File: src/rtl/downscale_sequencer.sv
// Address/control sequencer for a bilinear downscaler: walks the output grid,
// fetches the four source neighbors per output pixel and hands them to the datapath.
module downscale_sequencer #(
  parameter int WB   = 10,
  parameter int FRAC = 8
) (
  input  logic                 clk,
  input  logic                 aclr_n,
  input  logic                 start,
  input  logic                 step_mode,
  input  logic                 step_pulse,
  input  logic [WB-1:0]        in_w,
  input  logic [WB-1:0]        in_h,
  input  logic [WB-1:0]        out_w,
  input  logic [WB-1:0]        out_h,
  input  logic [WB+FRAC-1:0]   scale,
  output logic                 rd_req,
  output logic [2*WB-1:0]      rd_addr,
  input  logic                 rd_ack,
  input  logic [7:0]           rd_data,
  output logic                 pix_valid,
  input  logic                 pix_ready,
  output logic [7:0]           p00,
  output logic [7:0]           p01,
  output logic [7:0]           p10,
  output logic [7:0]           p11,
  output logic [FRAC-1:0]      fx,
  output logic [FRAC-1:0]      fy,
  output logic [WB-1:0]        ox,
  output logic [WB-1:0]        oy,
  output logic                 busy,
  output logic                 done
);

  localparam int AW = WB + FRAC + 1;

  typedef enum logic [2:0] {IDLE, STEP_WAIT, FETCH, OUTPUT, DONE} state_t;

  state_t              state;
  logic [WB-1:0]       in_w_q, in_h_q, out_w_q, out_h_q;
  logic [WB+FRAC-1:0]  scale_q;
  logic [AW-1:0]       acc_x, acc_y;
  logic [1:0]          k;

  logic                last_x, last_y;
  logic [AW-1:0]       acc_x_hs, acc_y_hs;

  // Accumulators saturate instead of wrapping; the coordinate clamp absorbs the excess.
  function automatic logic [AW-1:0] sat_add(input logic [AW-1:0] a, input logic [WB+FRAC-1:0] b);
    logic [AW:0] s;
    s = {1'b0, a} + (AW+1)'(b);
    return s[AW] ? '1 : s[AW-1:0];
  endfunction

  // Neighbor k: bit0 selects x1 over sx, bit1 selects y1 over sy.
  function automatic logic [2*WB-1:0] nbr_addr(
    input logic [AW-1:0] ax,
    input logic [AW-1:0] ay,
    input logic [1:0]    kk,
    input logic [WB-1:0] w,
    input logic [WB-1:0] h
  );
    logic [WB:0] xmax, ymax, sx, sy;
    xmax = {1'b0, w} - (WB+1)'(1);
    ymax = {1'b0, h} - (WB+1)'(1);
    sx = ax[AW-1:FRAC];
    sy = ay[AW-1:FRAC];
    if (sx > xmax) sx = xmax;
    if (sy > ymax) sy = ymax;
    if (kk[0] && (sx < xmax)) sx = sx + (WB+1)'(1);
    if (kk[1] && (sy < ymax)) sy = sy + (WB+1)'(1);
    return (2*WB)'(sy[WB-1:0]) * (2*WB)'(w) + (2*WB)'(sx[WB-1:0]);
  endfunction

  assign last_x = (ox == out_w_q - WB'(1));
  assign last_y = (oy == out_h_q - WB'(1));

  // Accumulator values after a handshake, needed one cycle early to launch the next k=0 read.
  always_comb begin
    acc_x_hs = '0;
    acc_y_hs = acc_y;
    if (!last_x) begin
      acc_x_hs = sat_add(acc_x, scale_q);
    end else begin
      acc_y_hs = sat_add(acc_y, scale_q);
    end
  end

  always_ff @(posedge clk or negedge aclr_n) begin
    if (!aclr_n) begin
      state     <= IDLE;
      in_w_q    <= '0;
      in_h_q    <= '0;
      out_w_q   <= '0;
      out_h_q   <= '0;
      scale_q   <= '0;
      acc_x     <= '0;
      acc_y     <= '0;
      k         <= '0;
      rd_req    <= 1'b0;
      rd_addr   <= '0;
      pix_valid <= 1'b0;
      p00       <= '0;
      p01       <= '0;
      p10       <= '0;
      p11       <= '0;
      fx        <= '0;
      fy        <= '0;
      ox        <= '0;
      oy        <= '0;
      busy      <= 1'b0;
      done      <= 1'b0;
    end else begin
      done <= 1'b0;
      case (state)
        IDLE: begin
          if (start) begin
            in_w_q  <= in_w;
            in_h_q  <= in_h;
            out_w_q <= out_w;
            out_h_q <= out_h;
            scale_q <= scale;
            ox      <= '0;
            oy      <= '0;
            acc_x   <= '0;
            acc_y   <= '0;
            k       <= '0;
            rd_addr <= '0;
            if ((out_w == '0) || (out_h == '0)) begin
              state <= DONE;
              done  <= 1'b1;
              busy  <= 1'b0;
            end else begin
              busy <= 1'b1;
              if (step_mode) begin
                state <= STEP_WAIT;
              end else begin
                state  <= FETCH;
                rd_req <= 1'b1;
              end
            end
          end
        end
        STEP_WAIT: begin
          if (step_pulse) begin
            state   <= FETCH;
            rd_req  <= 1'b1;
            k       <= '0;
            rd_addr <= nbr_addr(acc_x, acc_y, 2'd0, in_w_q, in_h_q);
          end
        end
        FETCH: begin
          if (rd_req && rd_ack) begin
            case (k)
              2'd0:    p00 <= rd_data;
              2'd1:    p01 <= rd_data;
              2'd2:    p10 <= rd_data;
              default: p11 <= rd_data;
            endcase
            if (k == 2'd3) begin
              k         <= '0;
              rd_req    <= 1'b0;
              pix_valid <= 1'b1;
              fx        <= acc_x[FRAC-1:0];
              fy        <= acc_y[FRAC-1:0];
              state     <= OUTPUT;
            end else begin
              k       <= k + 2'd1;
              rd_addr <= nbr_addr(acc_x, acc_y, k + 2'd1, in_w_q, in_h_q);
            end
          end
        end
        OUTPUT: begin
          if (pix_ready) begin
            pix_valid <= 1'b0;
            acc_x     <= acc_x_hs;
            acc_y     <= acc_y_hs;
            if (!last_x) begin
              ox <= ox + WB'(1);
            end else begin
              ox <= '0;
              oy <= oy + WB'(1);
            end
            if (last_x && last_y) begin
              state <= DONE;
              done  <= 1'b1;
              busy  <= 1'b0;
            end else if (step_mode) begin
              state <= STEP_WAIT;
            end else begin
              state   <= FETCH;
              rd_req  <= 1'b1;
              k       <= '0;
              rd_addr <= nbr_addr(acc_x_hs, acc_y_hs, 2'd0, in_w_q, in_h_q);
            end
          end
        end
        DONE: begin
          state <= IDLE;
        end
        default: begin
          state <= IDLE;
        end
      endcase
    end
  end

endmodule
File: config.mk
export PLATFORM = ihp-sg13g2
export DESIGN_NAME = downscale_sequencer
export DESIGN_NICKNAME = d
export VERILOG_FILES = /design/src/rtl/downscale_sequencer.sv
export SDC_FILE = /design/constraint.sdc
export NUM_CORES = 1
export LEC_CHECK = 0
export BUFFER_PORTS_ARGS = -buffer_cell sg13g2_buf_2
export CORE_AREA = 18 18 332 335
export DETAILED_ROUTE_END_ITERATION = 16
export DIE_AREA = 0 0 350 353
export GPL_ROUTABILITY_DRIVEN = 0
export PLACE_DENSITY_LB_ADDON = 0.3
export SLEW_MARGIN = 10
export SYNTH_ARGS = -nofsm -noshare
export SYNTH_HDL_FRONTEND = slang
export SYNTH_SLANG_ARGS = --single-unit
File: constraint.sdc
create_clock -name clk -period 5.5 [get_ports clk]
set_input_delay 1.65 -clock clk [delete_from_list [all_inputs] [get_ports clk]]
set_output_delay 1.65 -clock clk [all_outputs]
set_load 0.005 [all_outputs]
File: ihp-sg13g2_excerpts/config.mk
# Excerpt of ihp-sg13g2/config.mk
# A value set with ?= is a default, which the design's own settings replace.
export DONT_USE_CELLS += \
sg13g2_lgcp_1 \
sg13g2_sighold \
sg13g2_slgcp_1 \
sg13g2_dfrbp_2
export MIN_ROUTING_LAYER    ?= Metal2
export MAX_ROUTING_LAYER    ?= Metal5
File: ihp-sg13g2_excerpts/tech.lef
# Excerpt of ihp-sg13g2/lef/sg13g2_tech.lef
LAYER Metal2
  TYPE ROUTING ;
  DIRECTION VERTICAL ;
  PITCH 0.48 ;
  WIDTH 0.20 ;
END Metal2
LAYER Metal3
  TYPE ROUTING ;
  DIRECTION HORIZONTAL ;
  PITCH 0.42 ;
  WIDTH 0.20 ;
END Metal3
LAYER Metal4
  TYPE ROUTING ;
  DIRECTION VERTICAL ;
  PITCH 0.48 ;
  WIDTH 0.20 ;
END Metal4
LAYER Metal5
  TYPE ROUTING ;
  DIRECTION HORIZONTAL ;
  PITCH 0.42 ;
  WIDTH 0.20 ;
END Metal5
# Excerpt of ihp-sg13g2/lef/sg13g2_stdcell.lef
SITE CoreSite
  CLASS CORE ;
  SIZE 0.48 BY 3.78 ;
END CoreSite
File: ihp-sg13g2_excerpts/setRC.tcl
# Excerpt of ihp-sg13g2/setRC.tcl
# kohm/um and pF/um, for estimates until the routed wires are extracted.
set_layer_rc -layer Metal2 -resistance 2.53519E-03 -capacitance 1.69121E-04
set_layer_rc -layer Metal3 -resistance 1.54329E-03 -capacitance 1.82832E-04
set_layer_rc -layer Metal4 -resistance 6.31424E-04 -capacitance 1.66454E-04
set_layer_rc -layer Metal5 -resistance 6.84051E-04 -capacitance 8.57431E-05
set_wire_rc -signal -resistance 2.07259E-03 -capacitance 1.73072E-04
set_wire_rc -clock -resistance 2.48603E-03 -capacitance 1.44812E-04
File: ihp-sg13g2_excerpts/cells.lib
/* Excerpt of the cell library that the flow read, with its values unchanged. It holds, for a
   selection of cell families, the type with the most instances after synthesis of run 1. Some cells
   of the worst setup path after synthesis of run 1 are included. Some of that path's arcs have
   their delay table, in full. Of an arc's conditions, only those that set its delay on the path are
   kept. Everything else is left out. */
/* ihp-sg13g2/lib/sg13g2_stdcell_typ_1p20V_25C.lib */
library (sg13g2_stdcell_typ_1p20V_25C) {
  delay_model : table_lookup;
  capacitive_load_unit (1,pf);
  leakage_power_unit : "1pW";
  time_unit : "1ns";
  voltage_unit : "1V";
  input_threshold_pct_fall : 50;
  input_threshold_pct_rise : 50;
  nom_temperature : 25;
  nom_voltage : 1.2;
  output_threshold_pct_fall : 50;
  output_threshold_pct_rise : 50;
  slew_lower_threshold_pct_fall : 20;
  slew_lower_threshold_pct_rise : 20;
  slew_upper_threshold_pct_fall : 80;
  slew_upper_threshold_pct_rise : 80;
  operating_conditions (sg13g2_stdcell_typ_1p20V_25C) {
    process : 1;
    temperature : 25;
    voltage : 1.2;
  }
  lu_table_template (TIMING_DELAY_7x7ds1) {
    variable_1 : input_net_transition;
    variable_2 : total_output_net_capacitance;
  }
  cell (sg13g2_a221oi_1) {
    area : 14.5152;
    pin (Y) {
      direction : "output";
      function : "!((A1*A2)+(B1*B2)+C1)";
      timing () {
        related_pin : "A2";
        timing_sense : negative_unate;
        timing_type : combinational;
        when : "(A1 * B1 * !B2 * !C1)";
        cell_rise (TIMING_DELAY_7x7ds1) {
          index_1 ("0.0186, 0.0966, 0.174, 0.3294, 0.6408, 1.263, 2.5074");
          index_2 ("0.001, 0.0234, 0.039, 0.0648, 0.108, 0.18, 0.3");
          values ( \
            "0.118621, 0.318279, 0.455509, 0.682144, 1.06126, 1.69295, 2.74547", \
            "0.148888, 0.349803, 0.48724, 0.714417, 1.09371, 1.72585, 2.77782", \
            "0.16945, 0.373222, 0.510878, 0.738071, 1.11769, 1.74922, 2.80309", \
            "0.200227, 0.415539, 0.554807, 0.782205, 1.16219, 1.79458, 2.84683", \
            "0.241427, 0.486626, 0.633852, 0.867223, 1.24912, 1.88153, 2.93511", \
            "0.2868, 0.592015, 0.759565, 1.01333, 1.41199, 2.05194, 3.10514", \
            "0.339234, 0.742133, 0.949066, 1.24206, 1.68704, 2.36914, 3.44898" \
          );
        }
      }
    }
    pin (A1) {
      direction : "input";
      capacitance : 0.00296655;
    }
    pin (A2) {
      direction : "input";
      capacitance : 0.00300247;
    }
    pin (B1) {
      direction : "input";
      capacitance : 0.00292453;
    }
    pin (B2) {
      direction : "input";
      capacitance : 0.00302059;
    }
    pin (C1) {
      direction : "input";
      capacitance : 0.0028559;
    }
  }
  cell (sg13g2_nand2_1) {
    area : 7.2576;
    cell_leakage_power : 81.2456;
    pin (Y) {
      direction : "output";
      function : "!(A*B)";
    }
    pin (A) {
      direction : "input";
      capacitance : 0.00288593;
    }
    pin (B) {
      direction : "input";
      capacitance : 0.00297812;
    }
  }
  cell (sg13g2_nor2_1) {
    area : 7.2576;
    cell_leakage_power : 82.9235;
    pin (Y) {
      direction : "output";
      function : "!(A+B)";
    }
    pin (A) {
      direction : "input";
      capacitance : 0.00304068;
    }
    pin (B) {
      direction : "input";
      capacitance : 0.00291906;
    }
  }
  cell (sg13g2_o21ai_1) {
    area : 9.072;
    cell_leakage_power : 126.64;
    pin (Y) {
      direction : "output";
      function : "!((A1+A2)*B1)";
    }
    pin (A1) {
      direction : "input";
      capacitance : 0.00337155;
    }
    pin (A2) {
      direction : "input";
      capacitance : 0.0033406;
    }
    pin (B1) {
      direction : "input";
      capacitance : 0.00320963;
    }
  }
  cell (sg13g2_or2_1) {
    area : 9.072;
    pin (X) {
      direction : "output";
      function : "(A+B)";
      timing () {
        related_pin : "B";
        timing_sense : positive_unate;
        timing_type : combinational;
        cell_fall (TIMING_DELAY_7x7ds1) {
          index_1 ("0.0186, 0.0966, 0.174, 0.3294, 0.6408, 1.263, 2.5074");
          index_2 ("0.001, 0.0234, 0.039, 0.0648, 0.108, 0.18, 0.3");
          values ( \
            "0.0860163, 0.150795, 0.186651, 0.244755, 0.340859, 0.500857, 0.767174", \
            "0.117977, 0.183621, 0.219802, 0.277703, 0.373874, 0.533891, 0.800031", \
            "0.140645, 0.207804, 0.244218, 0.302437, 0.398807, 0.558768, 0.825166", \
            "0.173712, 0.24389, 0.280525, 0.338969, 0.435678, 0.595908, 0.862273", \
            "0.219241, 0.296161, 0.333912, 0.39195, 0.488291, 0.648049, 0.914875", \
            "0.278542, 0.368128, 0.406942, 0.465618, 0.561354, 0.720658, 0.987016", \
            "0.355177, 0.464747, 0.507278, 0.568846, 0.667107, 0.827075, 1.09223" \
          );
        }
      }
    }
    pin (A) {
      direction : "input";
      capacitance : 0.00246875;
    }
    pin (B) {
      direction : "input";
      capacitance : 0.00229712;
    }
  }
  cell (sg13g2_xnor2_1) {
    area : 14.5152;
    cell_leakage_power : 194.767;
    pin (Y) {
      direction : "output";
      function : "!(A^B)";
    }
    pin (A) {
      direction : "input";
      capacitance : 0.00562179;
    }
    pin (B) {
      direction : "input";
      capacitance : 0.00508831;
    }
  }
}
# --- Yosys cells after proc, flatten, opt, wreduce, memory -nomap -nowiden ---
# Cells that the tools add are included.
op_classes:
  n_addsub: 14
  mul: 3
  div_mod_pow: 0
  n_lt_le_gt_ge: 6
  n_eq_ne: 19
  shifts: 0
  muxes: 94
  bitwise_logic: 1
  n_reduce_logical: 27
ops:
  columns: ["cell", "count"]
  rows:
  - ["$mux 10", 27]
  - ["$mux 20", 7]
  - ["$mux 19", 7]
  - ["$mux 11", 8]
  - ["$pmux 20 s4", 1]
  - ["$pmux 19 s2", 2]
  - ["$add 20x10->20", 3]
  - ["$mul 10x10->20", 3]
  - ["$gt 11x11->1", 4]
  - ["$add 10x1->10 const B", 4]
  - ["$add 19x18->20", 2]
  - ["$pmux 10 s2", 2]
  - ["$lt 11x11->1", 2]
  - ["$ne 2x2->1 const B", 11]
  - ["$sub 10x1->11 const B", 2]
  - ["$mux 3", 7]
  - ["$eq 10x10->1", 2]
  - ["$logic_not 10->1", 2]
  - ["$sub 10x1->10 const B", 2]
  - ["$mux 1", 19]
  - ["$reduce_and 3->1", 6]
  - ["$mux 2", 8]
  - ["$reduce_and 8->1", 2]
  - ["$pmux 3 s4", 1]
  - ["20 further kinds", 30]
totals:
  regBits: 193
  latchBits: 0
  ramBits: 0
  rom_bits: 0
  inputBits: 73
  output_inout_bits: 92
  wordCells: 187
  n_memories: 0

# --- Longest topological paths before layout ---
# Gate-level depths: netlist of run 1.
logic_depth:
  depth_word: 17
  ltp_mapped: 50
  ltp_nobuf: 34

# --- Worst setup path before layout of run 1 ---
# No wires, ideal clock.
synth_path:
  kind: "reg2reg"
  startpoint: "reg in_h_q[0]"
  endpoint: "reg rd_addr[18]"
  setup_ns: 0.130
  arrival_time_ns: 5.280
  path_slack_ns: 0.090
  stages_incl_launch_ff: 50
  path_buffers: 15
  synth_period_minus_slack_ns: 5.410
  cell_sequence: "dfrbpq_1 -> buf_8 -> nor4_2 -> and4_1 -> buf_8 -> a21oi_2 -> or2_1 -> buf_4 -> a221oi_1 -> buf_4 -> nand3_1 -> o21ai_1 -> buf_2 -> buf_16 -> mux2_1 -> buf_4 -> nor2_1 -> a221oi_1 -> [14 not listed] -> a221oi_1 -> nor3_2 -> nor2_2 -> buf_8 -> o21ai_1 -> or4_1 -> buf_8 -> a21oi_2 -> o21ai_1 -> nand3_1 -> buf_4 -> o21ai_1 -> o21ai_1 -> mux2_1 -> o21ai_1 -> xor2_1 -> a221oi_1 -> a22oi_1"
synth_via:
  elab_chain_cells: 17
  elab_cells_between_ends: 34
  cone_classes: "5 x add/sub; 3 x mul; 3 x order compare; 22 x mux; 1 x reduce/logical"
synth_rtl:
  columns: ["element", "line_no", "source"]
  rows:
  - ["start, declared", "40", "logic [WB-1:0] in_w_q, in_h_q, out_w_q, out_h_q;"]
  - ["start signal, assigned", "119", "in_h_q <= in_h;"]
  - ["$sub 10x1->11 (*)", "65", "ymax = {1'b0, h} - (WB+1)'(1);"]
  - ["$gt 11x11->1", "69", "if (sy > ymax) sy = ymax;"]
  - ["$mux 11", "69", null]
  - ["$mux 11", "160", "if (k == 2'd3) begin"]
  - ["$mux 11", "153", "if (rd_req && rd_ack) begin"]
  - ["$mux 11", "115", "case (state)"]
  - ["$lt 11x11->1", "71", "if (kk[1] && (sy < ymax)) sy = sy + (WB+1)'(1);"]
  - ["$logic_and 1x1->1", "71", null]
  - ["$mux 10", "71", null]
  - ["$mux 10", "160", null]
  - ["$mux 10", "153", null]
  - ["$mux 10", "115", null]
  - ["$mul 10x10->20", "72", "return (2*WB)'(sy[WB-1:0]) * (2*WB)'(w) + (2*WB)'(sx[WB-1:0]);"]
  - ["$add 20x10->20", "72", null]
  - ["$mux 20", "160", null]
  - ["$mux 20", "153", null]
  - ["$pmux 20 s4 (*)", "115", null]
  - ["end signal, assigned", "149", "rd_addr <= nbr_addr(acc_x, acc_y, 2'd0, in_w_q, in_h_q);"]
  - ["end signal, assigned", "169", "rd_addr <= nbr_addr(acc_x, acc_y, k + 2'd1, in_w_q, in_h_q);"]
  - ["end signal, assigned", "194", "rd_addr <= nbr_addr(acc_x_hs, acc_y_hs, 2'd0, in_w_q, in_h_q);"]
  - ["end, declared", "18", "output logic [2*WB-1:0] rd_addr,"]
# Mark *: on every way between the ends. The rest lies on a longest branch, timed or not. The select of a mux whose other input is x is not followed.
# A chain may end at the register's enable or synchronous reset.

# --- Worst setup path after layout of run 1 ---
layout_path:
  startpoint: "reg in_h_q[3]"
  endpoint: "reg rd_addr[18]"
# Same word-level chain as after synthesis.

# --- Cells and area after synthesis of run 1, for the excerpt's cell types ---
synth_cells_by_type:
  columns: ["cell_type", "count", "total_area_um2"]
  rows:
  - ["nand2_1", 655, 4753.7]
  - ["xnor2_1", 470, 6822.1]
  - ["o21ai_1", 453, 4109.6]
  - ["nor2_1", 429, 3113.5]
  - ["a221oi_1", 87, 1262.8]
  - ["or2_1", 79, 716.7]
  - ["other types (31)", 2594, 34714.4]
  - ["all cells", 4767, 55492.9]

# --- Worst setup path after synthesis of run 1, arc by arc ---
# No wires, ideal clock.
synth_path_start:
  kind: "reg2reg"
  launch_clock_arrival_ns: 0.0000
synth_path_arcs:
  columns: ["cell_type", "arc", "edge_in_out", "in_slew_ns", "load_pF", "cell_delay_ns"]
  rows:
  - ["dfrbpq_1", "CLK -> Q", "rise -> fall", 0.0000, 0.0084, 0.1635]
  - ["buf_8", "A -> X", "fall -> fall", 0.0358, 0.0217, 0.0785]
  - ["nor4_2", "A -> Y", "fall -> rise", 0.0243, 0.0184, 0.2178]
  - ["and4_1", "D -> X", "rise -> rise", 0.2143, 0.0087, 0.2256]
  - ["buf_8", "A -> X", "rise -> rise", 0.0623, 0.0246, 0.0864]
  - ["a21oi_2", "A2 -> Y", "rise -> fall", 0.0277, 0.0068, 0.0564]
  - ["or2_1", "B -> X", "fall -> fall", 0.0533, 0.0036, 0.1076]
  - ["buf_4", "A -> X", "fall -> fall", 0.0302, 0.0086, 0.0733]
  - ["a221oi_1", "A2 -> Y", "fall -> rise", 0.0224, 0.0039, 0.1456]
  - ["buf_4", "A -> X", "rise -> rise", 0.1180, 0.0149, 0.1323]
  - ["nand3_1", "A -> Y", "rise -> fall", 0.0365, 0.0094, 0.1016]
  - ["o21ai_1", "A2 -> Y", "fall -> rise", 0.1067, 0.0027, 0.1029]
  - ["[26 not listed]", null, null, null, null, null]
  - ["buf_8", "A -> X", "rise -> rise", 0.0492, 0.0215, 0.0788]
  - ["a21oi_2", "A2 -> Y", "rise -> fall", 0.0256, 0.0033, 0.0481]
  - ["o21ai_1", "A1 -> Y", "fall -> rise", 0.0630, 0.0120, 0.1613]
  - ["nand3_1", "B -> Y", "rise -> fall", 0.1557, 0.0036, 0.1100]
  - ["buf_4", "A -> X", "fall -> fall", 0.0705, 0.0206, 0.1010]
  - ["o21ai_1", "A2 -> Y", "fall -> rise", 0.0322, 0.0033, 0.0800]
  - ["o21ai_1", "B1 -> Y", "rise -> fall", 0.0714, 0.0050, 0.0638]
  - ["mux2_1", "S -> X", "fall -> rise", 0.0524, 0.0033, 0.1371]
  - ["o21ai_1", "B1 -> Y", "rise -> fall", 0.0333, 0.0050, 0.0522]
  - ["xor2_1", "B -> X", "fall -> fall", 0.0538, 0.0030, 0.1004]
  - ["a221oi_1", "A2 -> Y", "fall -> rise", 0.0517, 0.0031, 0.1500]
  - ["a22oi_1", "B2 -> Y", "rise -> fall", 0.1099, 0.0014, 0.0645]
synth_path_end:
  arrival_time_ns: 5.2797
  t_required_ns: 5.3700
  path_slack_ns: 0.0902

==> results.sh, run 1 <==
export IMPL_status="finished, violations left"
export IMPL_violations="max-fanout violations, negative setup slack"
export IMPL_hpwl_microns=112500
export IMPL_cp_start_kind="register"
export IMPL_finalCritPeriodShare=1.020
export IMPL_seq_area_frac_synth=0.1704
export IMPL_yosysTopAreaCell="dfrbpq_1"
export IMPL_cts_tree="built"
export IMPL_ctsHoldBuffers=0
export IMPL_clock_skew_ns=0.03204
export IMPL_clk_pin_slew_ns=0.03
export IMPL_grt_ovfl_total=0
export IMPL_max_slew_margin=0.6761
export IMPL_hold_end="rd_addr[6]"
export IMPL_final_cell_mix="buf_1, nand2_1, xnor2_1, o21ai_1, nor2_1"
export IMPL_root_buffer="buf_16"
export IMPL_syn_to_final_growth_pct=13.51
export IMPL_reg2reg_slack_ns=-0.11
export IMPL_antenna_cells=0
export IMPL_final_layout_size_suffix_gt1_frac=0.08204
export IMPL_worst_path_max_fanout=8
export IMPL_die_w_microns=350
export IMPL_slew_viol_final=0
export IMPL_p_leak_nw=2532
export IMPL_htree_levels=5
export IMPL_hp_class="register to register"
export IMPL_vias=34607
export IMPL_yosys_area_top_type_share=0.1704
export IMPL_dpl_cell_area_sq_um=58860
export IMPL_rsz0062_at_grt="true"
export IMPL_critPathMostFrequentCell="o21ai_1"
export IMPL_synth_area_sq_um=55500
export IMPL_rr_endpoint="rd_addr[18]"
export IMPL_coreArea_sq_um=98340
export IMPL_drv_fanout=1
export IMPL_hp_start="rd_addr[6]"
export IMPL_grt_start_max_net_pins=17
export IMPL_cp_end_kind="register"
export IMPL_p_per_area_nw_per_um2=203.8
export IMPL_ir_drop_v=0.007556
export IMPL_holdWs_ns=0.2819
export IMPL_synth_fp_nets=4840
export IMPL_drc_errors=0
export IMPL_routed_wirelength_microns=138600
export IMPL_ys_seq_elements=193
export IMPL_period_minus_slack_ns=5.608
export IMPL_yosys_top_cells_area="dfrbpq_1, xnor2_1, nand2_1, o21ai_1, mux2_1"
export IMPL_clock_latency_ns=0.33
export IMPL_cp_slowest_cell="and4_1"
export IMPL_tap_cells=0
export IMPL_setup_viol=4
export IMPL_yosysUniqueCellTypes=37
export IMPL_netlist_instances=4767
export IMPL_nFillCells=5433
export IMPL_r2r_cells=40
export IMPL_start_util=0.5643
export IMPL_critPathMaxStageDelay_ns=0.22
export IMPL_antenna_found_initial=0
export IMPL_max_freq_mhz=178.3
export IMPL_nets=5596
export IMPL_port_buffers=164
export IMPL_cts_buffers=49
export IMPL_r2r_start="in_h_q[3]"
export IMPL_pin_count=165
export IMPL_clock_sinks=193
export IMPL_critPathKind="register to register"
export IMPL_finish_instance_area_sq_um=62990
export IMPL_yosysWarnings=1
export IMPL_grt_pass1_wl_microns=211100
export IMPL_routedWlPerCell_microns=25.10
export IMPL_dieArea_sq_um=123600
export IMPL_hold_depth=2
export IMPL_clk_path_buf_depth=3
export IMPL_drt_iter0_markers=2591
export IMPL_required_ns=5.70
export IMPL_gr_usage_all_layers=0.1409
export IMPL_die_h_microns=353
export IMPL_rows=83
export IMPL_layout_commonest_cell="buf_1"
export IMPL_grt_pass1_vias=32097
export IMPL_vias_per_cell=6.267
export IMPL_max_cap_violations=0
export IMPL_arrival_ns=5.81
export IMPL_fin_ws_ns=-0.1085
export IMPL_drtPass1Iterations=5
export IMPL_ant_nets=0
export IMPL_syn_avg_cell_area_sq_um=11.64
export IMPL_hold_viol=0
export IMPL_worst_pin_slew_ns=0.8122
[logic make-up after synthesis]
| group | Yosys count | synth area share |
|---|---|---|
| AOI/OAI and AO/OA | 1084 | 0.1971 |
| buffers and inverters | 751 | 0.1129 |
| DFF | 193 | 0.1704 |
| muxes | 183 | 0.05990 |
| xor gates and xnor gates | 647 | 0.1692 |
| and+or+nand+nor | 1909 | 0.2905 |
[per-stage QoR]
step	cells	TNS, ns	setup WS (ns)	util	total power [mW]
after detailed placement	5301	-0.5395	-0.2091	0.5986	10.52
after CTS	5449	0	0.0004929	0.6296	12.50
final	5522	-0.2867	-0.1085	0.6406	12.84
after global placement	5301	-0.01146	-0.01146	0.5986	10.37
after floorplan	4767	0	0.09022	-	8.389
after global routing	5522	-2.672	-0.4579	0.6406	13.69
[synth_stat cells, drive strengths merged]
master and count:
buf 579, or4 15, nand4 45, a21o 108, nor2b 67, xor2 177
xnor2 470, nor4 41, nor3 98, and4 15, o21ai 453, dfrbpq 193
a21oi 326, a22oi 110, and3 46, or2 79, nor2 435, a221oi 87
nand2 658, nand2b 102, and2 125, mux2 183, inv 172, nand3 137
nand3b 19, or3 27
[timing repair]
| item | in CTS | in global routing |
|---|---|---|
| setup buffers | 98 | 85 |
| gates resized for setup | 25 | 115 |
| endpoints found under the setup margin | 7 | 10 |
| pin swaps | 57 | 135 |
[layer usage]
metal / wire [microns] / global-route usage / vias up
Metal1: - / - / 17487
Metal2: 65890 / 0.3303 / 15514
Metal3: 62450 / 0.2347 / 1554
Metal4: 9819 / 0.007341 / 52
Metal5: 457 / 0.0002207 / -
[flip-flops by register name (all words and copies together) (netlist names), 2 cells and up]
register,count
acc_x,19
acc_y,19
fx,8
fy,8
in_h_q,10
in_w_q,10
k,2
out_h_q,10
out_w_q,10
ox,10
oy,10
p00,8
p01,8
p10,8
p11,8
rd_addr,20
scale_q,18
state,3
[layout make-up]
| type | instances | area [sq um] | share of cell area |
|---|---|---|---|
| Multi-Input combinational cell | 3823 | 40120 | 0.6369 |
| Sequential cell | 193 | 9466 | 0.1503 |
| Clock buffer | 49 | 2223 | 0.03528 |
| Inverter | 172 | 938.0 | 0.01489 |
| Timing Repair Buffer | 1284 | 10240 | 0.1626 |
| Clock inverter | 1 | 5.443 | 0.00008641 |
[worst max-delay path by stage]
stage	to	from	cells after the start	slack [ns]
after floorplan	rd_addr[18]	in_h_q[0]	49	0.09
after CTS	rd_addr[18]	scale_q[2]	42	0.0005
after global placement	rd_addr[19]	acc_y[1]	38	-0.01
after detailed placement	rd_addr[19]	acc_y[0]	39	-0.21
final	rd_addr[18]	in_h_q[3]	40	-0.11
after global routing	rd_addr[18]	scale_q[0]	43	-0.46
[report_power, final]
part / internal (mW) / switching (mW)
registers: 2.54 / 0.295
clock network: 1.29 / 0.533
logic: 3.31 / 4.87
total: 7.14 / 5.70
[worst max-delay path, delay by kind of cell (launching register included)]
kind	cells	cell delay [ns]
buffers and inverters	6	0.74
multiplexers	2	0.30
flip-flops	1	0.18
XOR/XNOR	3	0.51
AND/OR/NAND/NOR	12	1.73
AO/OA/AOI/OAI	17	2.04
No activity file was read; power rests on OpenSTA's default activity.
==> run 2: changes to the inputs <==
--- a/config.mk
+++ b/config.mk
@@ -5,12 +5,13 @@
 export SDC_FILE = /design/constraint.sdc
 export NUM_CORES = 1
 export LEC_CHECK = 0
-export BUFFER_PORTS_ARGS = -buffer_cell sg13g2_buf_2
 export CORE_AREA = 18 18 332 335
 export DETAILED_ROUTE_END_ITERATION = 16
 export DIE_AREA = 0 0 350 353
+export DONT_BUFFER_PORTS = 1
 export GPL_ROUTABILITY_DRIVEN = 0
 export PLACE_DENSITY_LB_ADDON = 0.3
+export SKIP_CTS_REPAIR_TIMING = 1
 export SLEW_MARGIN = 10
 export SYNTH_ARGS = -nofsm -noshare
 export SYNTH_HDL_FRONTEND = slang
==> run 2 against run 1 <==
Compared with the run above: the run still ends with max-fanout violations, negative setup slack unresolved; utilization decreased by 2.4 points; combinational power shrank 1%; total power fell by 0.29%; via count decreased by 1.1%; critical endpoint is now rd_addr[7]; sequential power increased by 1%.
==> results.sh, run 2 (same netlist as run 1, synthesis figures left out) <==
export IMPL_hpwl_microns=110700
export IMPL_port_buffers=0
export IMPL_regMostFlops="rd_addr"
export IMPL_final_layout_size_suffix_gt1_frac=0.05805
export IMPL_hold_depth=2
export IMPL_p_leak_nw=2668
export IMPL_finalCritPeriodShare=1.045
export IMPL_nFillCells=5432
export IMPL_slew_viol_final=0
export IMPL_fin_ws_ns=-0.2461
export IMPL_htree_levels=5
export IMPL_dpl_cell_area_sq_um=56700
export IMPL_cts_tree="built"
export IMPL_max_cap_violations=0
export IMPL_vias=34212
export IMPL_largest_register_ffs=20
export IMPL_rows=83
export IMPL_antenna_found_initial=0
export IMPL_vias_per_cell=6.533
export IMPL_max_slew_margin=0.6802
export IMPL_r2r_start="in_h_q[3]"
export IMPL_p_per_area_nw_per_um2=211.1
export IMPL_finish_instance_area_sq_um=60640
export IMPL_reg_largest_list="rd_addr x20, acc_x x19, acc_y x19"
export IMPL_arrival_ns=5.96
export IMPL_die_w_microns=350
export IMPL_cp_slowest_cell="o21ai_1"
export IMPL_drc_errors=0
export IMPL_setup_viol=5
export IMPL_grt_pass1_vias=30906
export IMPL_gr_usage_all_layers=0.1380
export IMPL_nets=5311
export IMPL_critPathMaxStageDelay_ns=0.23
export IMPL_clock_sinks=193
export IMPL_start_util=0.5643
export IMPL_grt_ovfl_total=0
export IMPL_layout_commonest_cell="buf_1"
export IMPL_tap_cells=0
export IMPL_status="finished, violations left"
export IMPL_hp_class="register to register"
export IMPL_drtPass1Iterations=5
export IMPL_drv_fanout=1
export IMPL_cp_end_kind="register"
export IMPL_reg2reg_slack_ns=-0.25
export IMPL_rsz0062_at_grt="true"
export IMPL_pin_count=165
export IMPL_total_power_mw=12.80
export IMPL_ant_nets=0
export IMPL_holdWs_ns=0.2948
export IMPL_grt_start_max_net_pins=194
export IMPL_die_h_microns=353
export IMPL_required_ns=5.71
export IMPL_period_minus_slack_ns=5.746
export IMPL_ir_drop_v=0.006130
export IMPL_hold_viol=0
export IMPL_pre_cts_ws_ns=-0.1564
export IMPL_critPathMostFrequentCell="buf_1"
export IMPL_r2r_cells=51
export IMPL_dieArea_sq_um=123600
export IMPL_antenna_cells=0
export IMPL_root_buffer="buf_16"
export IMPL_clock_skew_ns=0.03592
export IMPL_worst_pin_slew_ns=0.8019
export IMPL_grt_pass1_wl_microns=206100
export IMPL_violations="max-fanout violations, negative setup slack"
export IMPL_critPathKind="register to register"
export IMPL_routed_wirelength_microns=138300
export IMPL_hp_start="rd_addr[9]"
export IMPL_routedWlPerCell_microns=26.42
export IMPL_clock_latency_ns=0.33
export IMPL_clk_path_buf_depth=3
export IMPL_rr_endpoint="rd_addr[7]"
export IMPL_final_cell_mix="buf_1, nand2_1, xnor2_1, o21ai_1, nor2_1"
export IMPL_hold_end="rd_addr[9]"
export IMPL_clk_pin_slew_ns=0.02
export IMPL_cts_buffers=49
export IMPL_cp_start_kind="register"
export IMPL_max_freq_mhz=174.0
export IMPL_syn_to_final_growth_pct=9.272
export IMPL_coreArea_sq_um=98340
export IMPL_drt_iter0_markers=2802
export IMPL_worst_path_max_fanout=8
run 2: cell types whose count changed in the layout (fill, tap and decap cells not counted), moves of 3 or more:
cell | previous run | this run
and2_2 | 1 | 4
buf_2 | 261 | 102
buf_1 | 989 | 858
buf_4 | 14 | 18
dfrbpq_1 | 187 | 184
and2_1 | 124 | 121
dfrbpq_2 | 6 | 9
run 2: critical path: cells and delay by family (launching register included):
kind                   cells  cell delay (ns)
buffers and inverters     30             2.40
AO/OA/AOI/OAI             10             1.36
AND/OR/NAND/NOR            8             1.25
multiplexers               2             0.35
flip-flops                 1             0.18
XOR/XNOR                   1             0.09
run 2: worst max-delay path by stage:
stage | start | to | cells past startpoint
3_5_place_dp | acc_y[0] | rd_addr[19] | 36
6_report | in_h_q[3] | rd_addr[7] | 51
2_1_floorplan | in_h_q[0] | rd_addr[18] | 49
4_1_cts | acc_y[0] | rd_addr[19] | 36
5_1_grt | in_h_q[3] | rd_addr[7] | 51
3_3_place_gp | acc_y[0] | rd_addr[19] | 39
run 2: area by class of cell:
type,instances,area (sq um),area share
inverters,172,939.9,0.01550
clock buffers,49,2223,0.03665
repair buffers,999,7909,0.1304
clock inverters,1,5.443,0.00008976
multi-input cells,3823,40090,0.6612
flip-flops and latches,193,9471,0.1562
run 2: report_power, final:
group          internal [mW]  total [mW]  switching [mW]
Clock                   1.29        1.83           0.539
Combinational           3.24        8.10            4.86
Sequential              2.54        2.87           0.328
Total                   7.07        12.8            5.73
run 2: stage by stage:
stage,TNS (ns),instances,util
2_1_floorplan,0,4767,-
3_3_place_gp,0,5039,0.5766
3_5_place_dp,-0.5269,5039,0.5766
4_1_cts,-1.402,5089,0.5993
5_1_grt,-2.979,5237,0.6167
6_report,-0.7181,5237,0.6167
run 2: metal layers:
metal | up-vias | track usage | wire length (microns)
Metal1 | 16919 | - | -
Metal2 | 15537 | 0.3208 | 63860
Metal3 | 1694 | 0.2299 | 62620
Metal4 | 62 | 0.005556 | 10540
Metal5 | - | 0.003725 | 1319
==> run 3: changes to the inputs <==
--- a/config.mk
+++ b/config.mk
@@ -5,9 +5,10 @@
 export SDC_FILE = /design/constraint.sdc
 export NUM_CORES = 1
 export LEC_CHECK = 0
-export CORE_AREA = 18 18 332 335
+export ABC_AREA = 1
+export CORE_AREA = 18 18 291 294
 export DETAILED_ROUTE_END_ITERATION = 16
-export DIE_AREA = 0 0 350 353
+export DIE_AREA = 0 0 309 312
 export DONT_BUFFER_PORTS = 1
 export GPL_ROUTABILITY_DRIVEN = 0
 export PLACE_DENSITY_LB_ADDON = 0.3
==> run 3 against run 2 <==
Compared with the run above: the flow still finishes with violations (max-fanout violations, negative setup slack); worst hold slack improved by 0.012 ns; critical path depth rose by 9; die area fell by 22%; global-route usage fell by 1.8 points; combinational power fell by 37%.
==> results.sh, run 3 <==
export IMPL_yosysWarnings=1
export IMPL_antenna_cells=0
export IMPL_power_frac_comb=0.541
export IMPL_coreArea_sq_um=74200
export IMPL_clk_pin_slew_ns=0.03
export IMPL_netlist_instances=3672
export IMPL_grt_ovfl_total=0
export IMPL_pwr_share_clk=0.140
export IMPL_synth_fp_nets=3745
export IMPL_yosysUniqueCellTypes=39
export IMPL_root_buffer="buf_8"
export IMPL_yosys_top_cells_area="dfrbpq_1, nand2_1, xnor2_1, xor2_1, nor2_1"
export IMPL_p_int_mw=5.492
export IMPL_tap_cells=0
export IMPL_regMostFlops="rd_addr"
export IMPL_setup_viol=5
export IMPL_period_minus_slack_ns=5.624
export IMPL_drt_iter0_markers=1301
export IMPL_vias_per_cell=5.870
export IMPL_r2r_start="in_h_q[1]"
export IMPL_clock_skew_ns=0.03864
export IMPL_cp_end_kind="register"
export IMPL_port_buffers=0
export IMPL_ir_drop_v=0.01261
export IMPL_die_w_microns=309
export IMPL_max_freq_mhz=177.8
export IMPL_critPathMaxStageDelay_ns=0.22
export IMPL_worst_pin_slew_ns=0.6986
export IMPL_drtPass1Iterations=5
export IMPL_synth_area_sq_um=42100
export IMPL_yosys_area_top_type_share=0.2246
export IMPL_final_cell_mix="nand2_1, nor2_1, buf_1, inv_1, xnor2_1"
export IMPL_cts_buffers=49
export IMPL_grt_pass1_wl_microns=139300
export IMPL_seq_area_frac_synth=0.2246
export IMPL_wl_metal4_microns=5596
export IMPL_cp_start_kind="register"
export IMPL_holdWs_ns=0.3069
export IMPL_hp_class="register to register"
export IMPL_crit_start="in_h_q[1]"
export IMPL_critPathKind="register to register"
export IMPL_start_util=0.5673
export IMPL_vias=23174
export IMPL_fin_ws_ns=-0.1243
export IMPL_required_ns=5.74
export IMPL_final_layout_size_suffix_gt1_frac=0.08029
export IMPL_die_h_microns=312
export IMPL_violations="max-fanout violations, negative setup slack"
export IMPL_clock_latency_ns=0.40
export IMPL_max_slew_margin=0.7214
export IMPL_clk_path_buf_depth=3
export IMPL_max_cap_violations=0
export IMPL_drc_errors=0
export IMPL_wl_metal3_microns=39540
export IMPL_metal2_length_microns=47000
export IMPL_rows=72
export IMPL_cp_slowest_cell="nand3_1"
export IMPL_p_per_area_nw_per_um2=208.9
export IMPL_finalCritPeriodShare=1.023
export IMPL_drv_fanout=1
export IMPL_nets=4022
export IMPL_hp_start="p01[2]"
export IMPL_routed_wirelength_microns=92320
export IMPL_hold_viol=0
export IMPL_yosysTopAreaCell="dfrbpq_1"
export IMPL_synth_top_cells_by_count="nand2_1, nor2_1, inv_1, xnor2_1, xor2_1"
export IMPL_synth_ff_type="dfrbpq_1"
export IMPL_rsz0062_at_grt="true"
export IMPL_p_leak_nw=1989
export IMPL_grt_pass1_vias=21340
export IMPL_hpwl_microns=75150
export IMPL_dieArea_sq_um=96410
export IMPL_ant_nets=0
export IMPL_cts_tree="built"
export IMPL_dpl_cell_area_sq_um=42260
export IMPL_syn_avg_cell_area_sq_um=11.46
export IMPL_worst_path_max_fanout=4
export IMPL_grt_start_max_net_pins=194
export IMPL_htree_levels=5
export IMPL_yosysMostFrequentCell="nand2_1"
export IMPL_routedWlPerCell_microns=23.38
export IMPL_finish_instance_area_sq_um=45190
export IMPL_largest_register_ffs=20
export IMPL_gr_usage_all_layers=0.1203
export IMPL_clock_sinks=193
export IMPL_seq_power_share=0.318
export IMPL_p_sw_frac=0.4181
export IMPL_ys_seq_elements=193
export IMPL_slew_viol_final=0
export IMPL_layout_commonest_cell="nand2_1"
export IMPL_antenna_found_initial=0
export IMPL_dr_max_layer_used="Metal5"
export IMPL_arrival_ns=5.87
export IMPL_pin_count=165
export IMPL_critPathMostFrequentCell="nand2_2"
export IMPL_status="finished, violations left"
export IMPL_reg_largest_list="rd_addr x20, acc_x x19, acc_y x19"
export IMPL_p_switching_mw=3.947
export IMPL_syn_to_final_growth_pct=7.344
[run 3: cell families (layout without fill, tap and decap cells)]
logic type      after synthesis  after routing  synth area share
compound gates              579            579            0.1347
xor+xnor                    578            578            0.1993
buf+inv                     555            831           0.09297
flops                       193            193            0.2246
mux                          28             28           0.01207
simple gates               1739           1739            0.3364
[run 3: layout make-up]
class	instances	area (sq um)
Timing Repair Buffer	399	3026
Multi-Input combinational cell	2924	29000
Inverter	382	2194
Sequential cell	193	9462
Clock inverter	1	5.443
Fill cell	4317	29010
Clock buffer	49	1504
[run 3: worst max-delay path, delay by kind of cell (launching register included)]
kind / cells / cell delay, ns
AND/OR/NAND/NOR: 34 / 2.45
XOR/XNOR: 11 / 1.62
flip-flops: 1 / 0.18
buffers and inverters: 9 / 0.62
AO/OA/AOI/OAI: 6 / 0.62
[run 3: through the flow]
stage	total power [mW]	utilization	cells	setup TNS (ns)	worst slack [ns]
after floorplan	6.621	-	3672	0	0.3772
after global placement	7.732	0.5695	3753	-0.2507	-0.1091
after detailed placement	7.816	0.5695	3753	-0.8822	-0.2343
after CTS	9.157	0.5898	3803	-1.174	-0.2957
after global routing	10.13	0.6090	3948	-4.981	-0.7367
final	9.441	0.6090	3948	-0.4541	-0.1243
[run 3: power by group through the flow]
stage               combinational (mW)  clock, mW  sequential (mW)
floorplan                         3.81          0             2.81
global placement                  4.71          0             3.02
detailed placement                4.79          0             3.02
CTS                               4.81       1.34             3.01
global route                      5.65       1.41             3.06
finish                            5.11       1.33             3.00
[run 3: final timing paths]
path	slack, ns	cells past startpoint	end
min	0.31	2	p01[2]
min in group asynchronous	1.39	0	in_w_q[2]
min reg2reg	0.31	2	p01[2]
max reg2reg	-0.12	60	rd_addr[17]
max	-0.12	60	rd_addr[17]
max in group asynchronous	3.91	0	acc_x[12]
[run 3: layer usage]
layer	GRT usage	vias to the layer above
Metal5	0	-
Metal1	-	12252
Metal2	0.2917	10136
Metal4	0.004037	15
Metal3	0.1942	771
